**src/rtl/write_control_np.sv**
```systemverilog
// rtl/write_control_np.sv - FIFO write-side controller for any depth 2..2**AW
// Pointer, fill count, hysteretic almost-full and sticky overflow with a saturating drop counter.
module write_control_np #(
    parameter int AW    = 10,
    parameter int DEPTH = 2**AW,
    parameter int OCW   = 8
) (
    input  logic          i_clk,
    input  logic          i_rst_n,
    input  logic          i_flush,
    input  logic          i_valid_s,
    input  logic [AW:0]   i_almostfull_lvl,
    input  logic [AW-1:0] i_af_hyst,
    input  logic          i_clr_ovf,
    input  logic [AW:0]   i_rptr,
    output logic [AW:0]   o_wptr,
    output logic [AW-1:0] o_waddr,
    output logic          o_wen,
    output logic          o_ready,
    output logic          o_full,
    output logic [AW:0]   o_wcount,
    output logic          o_almostfull,
    output logic          o_overflow,
    output logic [OCW-1:0] o_ovf_cnt
);

    localparam logic [AW:0]    DEPTH_W  = (AW+1)'(DEPTH);
    localparam logic [AW-1:0]  LAST_LOW = AW'(DEPTH-1);
    localparam logic [OCW-1:0] CNT_MAX  = '1;

    logic [AW:0]    wptr_q, wptr_d;
    logic           almostfull_q, almostfull_d;
    logic           overflow_q, overflow_d;
    logic [OCW-1:0] ovf_cnt_q, ovf_cnt_d;

    logic [AW-1:0]  w_low, r_low;
    logic           w_wrap, r_wrap;
    logic [AW:0]    wcount;
    logic           full, wen, drop;
    logic [AW+1:0]  hyst_sum;

    always_comb begin
        w_wrap = wptr_q[AW];
        w_low  = wptr_q[AW-1:0];
        r_wrap = i_rptr[AW];
        r_low  = i_rptr[AW-1:0];

        // Non-power-of-two depth: differing wrap bits mean the writer is one lap ahead.
        if (w_wrap == r_wrap) begin
            wcount = {1'b0, w_low} - {1'b0, r_low};
        end else begin
            wcount = DEPTH_W - {1'b0, r_low} + {1'b0, w_low};
        end

        full     = (wcount == DEPTH_W);
        wen      = i_rst_n & i_valid_s & ~full & ~i_flush;
        drop     = i_valid_s & full & ~i_flush;
        hyst_sum = {1'b0, wcount} + {2'b00, i_af_hyst};

        wptr_d = wptr_q;
        if (i_flush) begin
            wptr_d = '0;
        end else if (wen) begin
            if (w_low == LAST_LOW) begin
                wptr_d = {~w_wrap, {AW{1'b0}}};
            end else begin
                wptr_d = {w_wrap, w_low + AW'(1)};
            end
        end

        almostfull_d = almostfull_q;
        if (i_flush) begin
            almostfull_d = 1'b0;
        end else if (wcount >= i_almostfull_lvl) begin
            almostfull_d = 1'b1;
        end else if (hyst_sum < {1'b0, i_almostfull_lvl}) begin
            almostfull_d = 1'b0;
        end

        // A drop in the same cycle as a clear restarts the count at one.
        overflow_d = overflow_q;
        ovf_cnt_d  = ovf_cnt_q;
        if (drop) begin
            overflow_d = 1'b1;
            if (i_clr_ovf) begin
                ovf_cnt_d = OCW'(1);
            end else if (ovf_cnt_q != CNT_MAX) begin
                ovf_cnt_d = ovf_cnt_q + OCW'(1);
            end
        end else if (i_clr_ovf) begin
            overflow_d = 1'b0;
            ovf_cnt_d  = '0;
        end
    end

    always_ff @(posedge i_clk or negedge i_rst_n) begin
        if (!i_rst_n) begin
            wptr_q       <= '0;
            almostfull_q <= 1'b0;
            overflow_q   <= 1'b0;
            ovf_cnt_q    <= '0;
        end else begin
            wptr_q       <= wptr_d;
            almostfull_q <= almostfull_d;
            overflow_q   <= overflow_d;
            ovf_cnt_q    <= ovf_cnt_d;
        end
    end

    assign o_wptr       = wptr_q;
    assign o_waddr      = wptr_q[AW-1:0];
    assign o_wen        = wen;
    assign o_full       = full;
    assign o_ready      = ~full;
    assign o_wcount     = wcount;
    assign o_almostfull = almostfull_q;
    assign o_overflow   = overflow_q;
    assign o_ovf_cnt    = ovf_cnt_q;

endmodule

```
**config.mk**
```make
export PLATFORM = ihp-sg13g2
export DESIGN_NAME = write_control_np
export DESIGN_NICKNAME = d
export VERILOG_FILES = /design/src/rtl/write_control_np.sv
export SDC_FILE = /design/constraint.sdc
export NUM_CORES = 1
export LEC_CHECK = 0
export BUFFER_PORTS_ARGS = -buffer_cell sg13g2_buf_2
export CORE_AREA = 20 20 97 157
export DETAILED_ROUTE_END_ITERATION = 6
export DIE_AREA = 0 0 117 177
export GPL_ROUTABILITY_DRIVEN = 0
export PLACE_DENSITY = 0.68
export RECOVER_POWER = 100
export SYNTH_ARGS = -nofsm -noshare
export SYNTH_HDL_FRONTEND = slang
export SYNTH_SLANG_ARGS = --single-unit
export TNS_END_PERCENT = 10
```
**constraint.sdc**
```tcl
create_clock -name i_clk -period 2.8 [get_ports i_clk]
set_input_delay 0.42 -clock i_clk [delete_from_list [all_inputs] [get_ports i_clk]]
set_output_delay 0.42 -clock i_clk [all_outputs]
set_load 0.005 [all_outputs]
```
==> results of run 1 <==
==> flip-flops by register name (all words and copies together), names as in the netlist <==
signal,cells
o_almostfull,1
o_overflow,1
o_wptr,11
o_ovf_cnt,8
==> routing by layer <==
| layer | vias to the layer above | track usage, % | routed length (µm) |
|---|---|---|---|
| Metal1 | 1429 | - | - |
| Metal2 | 1133 | 19.5 | 6240 |
| Metal3 | 33 | 8.18 | 3660 |
| Metal5 | - | 0 | 3 |
| Metal4 | 2 | 0 | 111 |
==> synthesized netlist by cell type <==
| master | n | area share, % |
|---|---|---|
| xnor2_1 | 21 | 6.7 |
| nand2b_2 | 1 | 0.32 |
| dfrbpq_1 | 21 | 23 |
| or4_1 | 2 | 0.64 |
| a22oi_1 | 5 | 1.2 |
| buf_8 | 3 | 1.6 |
| mux2_1 | 6 | 2.4 |
| nor2b_2 | 1 | 0.28 |
| a21o_1 | 8 | 2.2 |
| and3_2 | 1 | 0.28 |
| nand4_1 | 6 | 1.4 |
| a221oi_1 | 9 | 2.9 |
| nand2_1 | 33 | 5.3 |
| nand2b_1 | 18 | 3.6 |
| nor2_2 | 2 | 0.48 |
| nand3b_1 | 2 | 0.56 |
| buf_4 | 2 | 0.64 |
| nor2b_1 | 10 | 2.0 |
| or2_1 | 6 | 1.2 |
| and2_1 | 10 | 2.0 |
| xor2_1 | 24 | 7.7 |
| and3_1 | 4 | 1.1 |
| nor3_1 | 9 | 1.8 |
| a21oi_1 | 24 | 4.8 |
| nor2_1 | 40 | 6.4 |
| nor4_1 | 7 | 1.7 |
| inv_1 | 29 | 3.5 |
| and4_1 | 3 | 0.96 |
| or3_1 | 4 | 1.1 |
| o21ai_1 | 29 | 5.8 |
| buf_1 | 24 | 3.8 |
| buf_2 | 2 | 0.40 |
| nand3_1 | 12 | 2.4 |
==> kinds of logic after synthesis <==
logic type / count (synthesis)
multiplexers: 6
AND/OR/NAND/NOR: 171
XOR/XNOR: 45
AO/OA/AOI/OAI: 75
flip-flops: 21
buffers and inverters: 60
==> critical path: stages <==
cell	delay [ns]
buf_2	0.07
nor2b_2	0.10
a221oi_1	0.20
o21ai_1	0.16
a221oi_1	0.26
nor3_1	0.09
o21ai_1	0.14
buf_1	0.10
xnor2_1	0.13
or4_1	0.18
and3_2	0.17
nor2b_1	0.11
buf_2	0.09
==> report_power, final <==
group	total (mW)	internal, mW	switching (mW)
sequential	0.412	0.409	0.00298
clock	0.140	0.0691	0.0705
combinational	0.217	0.0975	0.119
==> area by class of cell <==
type	count	area [µm²]
clock inverters	3	16.3
clock buffers	5	72.6
flip-flops and latches	21	1030
repair buffers	103	818
multi-input cells	297	3050
fillers	679	5020
inverters	29	158
==> timing repair <==
action                                  CTS  global route
resized for setup                         0             1
endpoints found under the setup margin    0             2
setup buffers                             0             3
==> final timing paths <==
check | depth (start not counted) | to | start
max | 13 | o_wen | i_rptr[0]
min | 2 | o_overflow | o_overflow
max reg2reg | 14 | o_wptr[8] | o_wptr[2]
min reg2reg | 2 | o_overflow | o_overflow
max in group asynchronous | 4 | o_wptr[2] | i_rst_n
min in group asynchronous | 2 | o_overflow | i_rst_n
==> through the flow <==
step / setup slack, ns / total power, mW / hold slack, ns / cells / cell area (µm²)
floorplan: 0.171 / 0.572 / 0.277 / 378 / 4530
global placement: 0.141 / 0.634 / 0.286 / 447 / 5110
detailed placement: 0.0497 / 0.637 / 0.288 / 447 / 5110
CTS: 0.138 / 0.774 / 0.301 / 455 / 5200
global route: 0.00677 / 0.804 / 0.328 / 458 / 5140
finish: 0.158 / 0.769 / 0.297 / 458 / 5140
==> metrics.cfg, run 1 <==
[status]
outcome=finished clean

[clock_network]
clk_pin_slew_ns=0.04
clockBufferDepth=2
htreeDepth=2
numClockSinks=21
cts_tree=done
cts-buffers-inserted=5
clock_latency_ns=0.19
postCtsHoldBufs=0
cts_root_buf=buf_4

[yosys]
netlist_area_mm2=0.00453
synth-simple-area-share_pct=33.6
muxShareOfSynthArea_pct=2.40
synth.avg_cell_area_um2=12.0
synth-seq-cells=21
synth_cells=378
synth_cell_types=33
yosysWarnings=1
seq_area_frac_synth_pct=22.7
synth-xor-area-share_pct=14.4
synth_comb_area_leader=simple AND/OR/NAND/NOR gates
syn_nets=415
synth_compound_area_share_pct=16.9

[timing]
drv_fanout=0
setup_violations=0
period_share_pct=94.3
clock.fmax_mhz=379
relSlewSlack_pct=88.8
hold_viol_final=0
tns_ns=0
skew_ns=0.00552
drv_slew=0
rsz0062_at_grt=no
tightest_slew_ns=0.282
finalCriticalPeriod_ns=2.64

[critical_path]
cp.arrival_ns=2.22
cp.required_ns=2.38
ff2ff_setup_slack_ns=0.29
worst-path-max-fanout=5
critPathKind=in -> out
start_kind=input pin
critPathCaptureType=primary output

[layout]
utilization_pct=50.6
drive_gt1_share_pct=10.7
syn2layout_area_growth_pct=13.5
layout_commonest_cell=buf_1
num-nets-final=494
final_cell_mix=64 x buf_1, 40 x nor2_1, 39 x buf_2, 33 x nand2_1, 32 x inv_1
diodes=0

[job]
max-cap-violations=0

[power]
ir_drop_mv=1.86
p_leak_nw=322
p_per_area_mw_per_mm2=149

[route]
drc_errors=0
post_drt_wl_per_cell_um=21.8
first_iter_violations=106
via_per_inst=5.67
ant_nets=0
wl_um=10000
firstDrtPassIters=6
vias=2597

[floorplan]
die_h_um=177
n_tap_cell=0
initial_core_util_pct=44.6
std_cell_rows=35
die_x_um=117
core_mm2=0.0102
die-area_mm2=0.0207
ios=82

[global_route]
grt_pass1_vias=2529
grt_start_max_net_pins=9
antenna_found_initial=0
grt_overflow_total=0
grtUsageTotal_pct=6.52
grt_pass1_wl_um=15500

[hold_path]
min_path_type=reg -> reg

[place]
placement.io_buffers=81
detailed_place_hpwl_um=8610

Power figures use the tool's default switching activity.
==> run 2, diff against run 1 <==
Settings changed: ABC_AREA set to 1, CORE_AREA 20 20 97 157 to 20 20 93 149, DIE_AREA 0 0 117 177 to 0 0 113 169, PLACE_DENSITY 0.68 to 0.69.
==> run 2 against run 1 <==
Setup slack improved by 0.19 ns. Cell area decreased by 10%. Register-to-register slack improved by 0.09 ns. Synthesized cell count fell by 0.79%. Final cell count is 0.44% lower. Sequential cell count is the same. Highest routed layer is now Metal4. Die area fell by 7.8%. Core utilization is 0.51 points higher. Fmax increased by 7.7%. Sequential power barely moved. Hold slack better by 0.00098 ns. Critical path type unchanged. Total power is 6.2% lower. Largest cell class unchanged.
==> metrics.cfg, run 2 <==
[status]
outcome=finished clean

[route]
via_per_inst=5.25  ; -7.4%
wl_metal4_um=190  ; +71%
wl_um=9120  ; -8.9%
firstDrtPassIters=4  ; -2
post_drt_wl_per_cell_um=20.0  ; -8.5%
ant_nets=0  ; unchanged
wl_metal2_um=5730  ; -8.1%
wl_metal3_um=3200  ; -12%
drc_errors=0  ; unchanged
first_iter_violations=72  ; -32%
top_layer=Metal4
vias=2394  ; -7.8%

[timing]
drv_slew=0  ; unchanged
finalCriticalPeriod_ns=2.45  ; -0.188 ns
skew_ns=0.00246  ; -0.00306 ns
tightest_slew_ns=0.248  ; -0.0343 ns
relSlewSlack_pct=90.1  ; +1.4 points
setup_violations=0  ; unchanged
tns_ns=0  ; unchanged
period_share_pct=87.6  ; -6.7 points
rsz0062_at_grt=no
drv_fanout=0  ; unchanged
fin_hold_ws_ns=0.298  ; +0.000976 ns
hold_viol_final=0  ; unchanged
clock.fmax_mhz=408  ; +7.7%
fin_ws_ns=0.347  ; +0.188 ns

[critical_path]
crit_buf_inv=5  ; +2
critPathCaptureType=primary output
critPathKind=in -> out
critical_path.max_stage_delay_ns=0.17  ; -0.09 ns
worst-path-max-fanout=7  ; +2
crit_top_cell=nand2_1
crit_slowest_cell=nand3_1
start_kind=input pin
cp.arrival_ns=2.03  ; -0.19 ns
crit_chain=buf_2 > inv_4 > nor2_1 > o21ai_1 > nand2_1 > nand2_2 > nand2_2 > nand2_2 > nand3_1 > nand2_1 > nand2_1 > nand2_1 > nand3_1 > nand2_1 > inv_1 > nor3_1 > nand2_2 > nand3_1 > inv_2 > buf_1
cp.required_ns=2.38  ; about the same
cpLargestDelayFamily=simple AND/OR/NAND/NOR gates

[clock_network]
clk_pin_slew_ns=0.04  ; about the same
cts-buffers-inserted=5  ; unchanged
cts_tree=done
numClockSinks=21  ; unchanged
htreeDepth=2  ; unchanged
clockBufferDepth=2  ; unchanged
cts_setup_buffers=0  ; unchanged
clock_latency_ns=0.19  ; about the same
cts_resized=0  ; unchanged
cts_root_buf=buf_4
postCtsHoldBufs=0  ; unchanged

[power]
power_mw=0.721  ; -6.2%
p_leak_nw=277  ; -14%
ir_drop_mv=2.02  ; +8.6%
p_per_area_mw_per_mm2=156  ; +4.4%

[yosys]
synth_cells=375  ; -0.79%
syn_nets=412  ; -0.72%
synth_common_cells=88 x nand2_1, 61 x inv_1, 36 x nor2_1, 32 x nand3_1
netlist_area_mm2=0.00398  ; -12%
yosysMostFrequentCell=nand2_1
synthDominantCellAreaShare_pct=25.9  ; +3.1 points
synth-seq-cells=21  ; unchanged
yosysWarnings=1  ; unchanged
seq_area_frac_synth_pct=25.9  ; +3.1 points
synth_ff_type=dfrbpq_1
ys_top_cells_by_area=dfrbpq_1 26%, nand2_1 16%, inv_1 8.3%
synth_top_area_cell=dfrbpq_1
synth_cell_types=28  ; -15%
synth.avg_cell_area_um2=10.6  ; -11%

[place]
placement.io_buffers=81  ; unchanged
place_ws_ns=0.342  ; +0.292 ns
detailed_place_hpwl_um=8070  ; -6.2%

[layout]
multiInputGateArea_mm2=0.00246  ; -19%
drive_gt1_share_pct=11.8  ; +1.1 points
ff_latch_area_mm2=0.00103  ; -0.18%
num-nets-final=492  ; -0.40%
diodes=0  ; unchanged
layout_commonest_cell=nand2_1
largest_reg_flops=11  ; unchanged
syn2layout_area_growth_pct=16.1
fillers=642  ; -5.4%
final_cell_mix=93 x nand2_1, 64 x inv_1, 46 x buf_1, 38 x nor2_1, 38 x buf_2

[global_route]
grt_start_max_net_pins=9  ; unchanged
grt_pass1_wl_um=13700  ; -11%
antenna_found_initial=0  ; unchanged
grt_pass1_vias=2188  ; -13%
grt_overflow_total=0  ; unchanged
grtUsageTotal_pct=6.60  ; +0.081 points

[floorplan]
n_tap_cell=0  ; unchanged
std_cell_rows=33  ; -5.7%
die_x_um=113  ; -3.4%
die-area_mm2=0.0191  ; -7.8%
initial_core_util_pct=44.0  ; -0.58 points
core_mm2=0.00904  ; -11%
die_h_um=169  ; -4.5%
ios=82  ; unchanged

[job]
max-cap-violations=0  ; unchanged

[hold_path]
min_path_type=reg -> reg

-- run 2: changes by cell type after synthesis, sizes merged, moves of 6 or more --
cell and change:
nand2 +64, inv +36, buf -20, nand3 +20
xor2 -18, o21ai -12, and2 -10, nand2b -9
a221oi -8, nor3 +8, nor4 -7, a21o -6
mux2 -6
-- run 2: worst paths after layout --
check | start | endpoint | slack, ns | cells past startpoint
min in group asynchronous | i_rst_n | o_overflow | 0.56 | 1
min | o_almostfull | o_almostfull | 0.30 | 2
min reg2reg | o_almostfull | o_almostfull | 0.30 | 2
max reg2reg | o_wptr[0] | o_ovf_cnt[3] | 0.38 | 22
max in group asynchronous | i_rst_n | o_wptr[4] | 1.94 | 2
max | i_rptr[0] | o_wen | 0.35 | 20
-- run 2: logic make-up after synthesis --
logic type / share of synthesized area [%]
compound gates: 11.1
xor+xnor: 8.39
buf+inv: 11.4
flops: 25.9
simple gates: 43.2
-- run 2: cell type report --
type / instances / area share [%]
timing repair buffer: 84 / 14.7
clock inverter: 3 / 0.353
sequential: 21 / 22.3
multi-input combinational: 278 / 53.2
clock buffer: 5 / 1.57
inverter: 65 / 7.97
-- run 2: through the flow --
stage | instance area, µm² | utilization, % | instances
2_1_floorplan | 3980 | - | 375
3_3_place_gp | 4650 | 51.4 | 448
3_5_place_dp | 4650 | 51.4 | 448
4_1_cts | 4740 | 52.4 | 456
5_1_grt | 4620 | 51.1 | 456
6_report | 4620 | 51.1 | 456
-- run 2: worst register-to-register path: cells and delay by family, from the launching register on --
kind	cells	stage delay, ns
AOI/OAI and AO/OA	2	0.31
buffers and inverters	2	0.14
DFF	1	0.27
and+or+nand+nor	18	1.54
-- run 2: where the power goes --
group / internal [mW] / switching (mW) / total, mW
logic: 0.0737 / 0.103 / 0.177
registers: 0.408 / 0.00167 / 0.409
clock network: 0.0689 / 0.0660 / 0.135
total: 0.550 / 0.170 / 0.721
-- run 2: routing by layer --
| metal | vias to the layer above | track usage [%] |
|---|---|---|
| Metal5 | - | 0 |
| Metal4 | 0 | 0 |
| Metal3 | 36 | 8.05 |
| Metal2 | 1005 | 19.8 |
| Metal1 | 1353 | - |
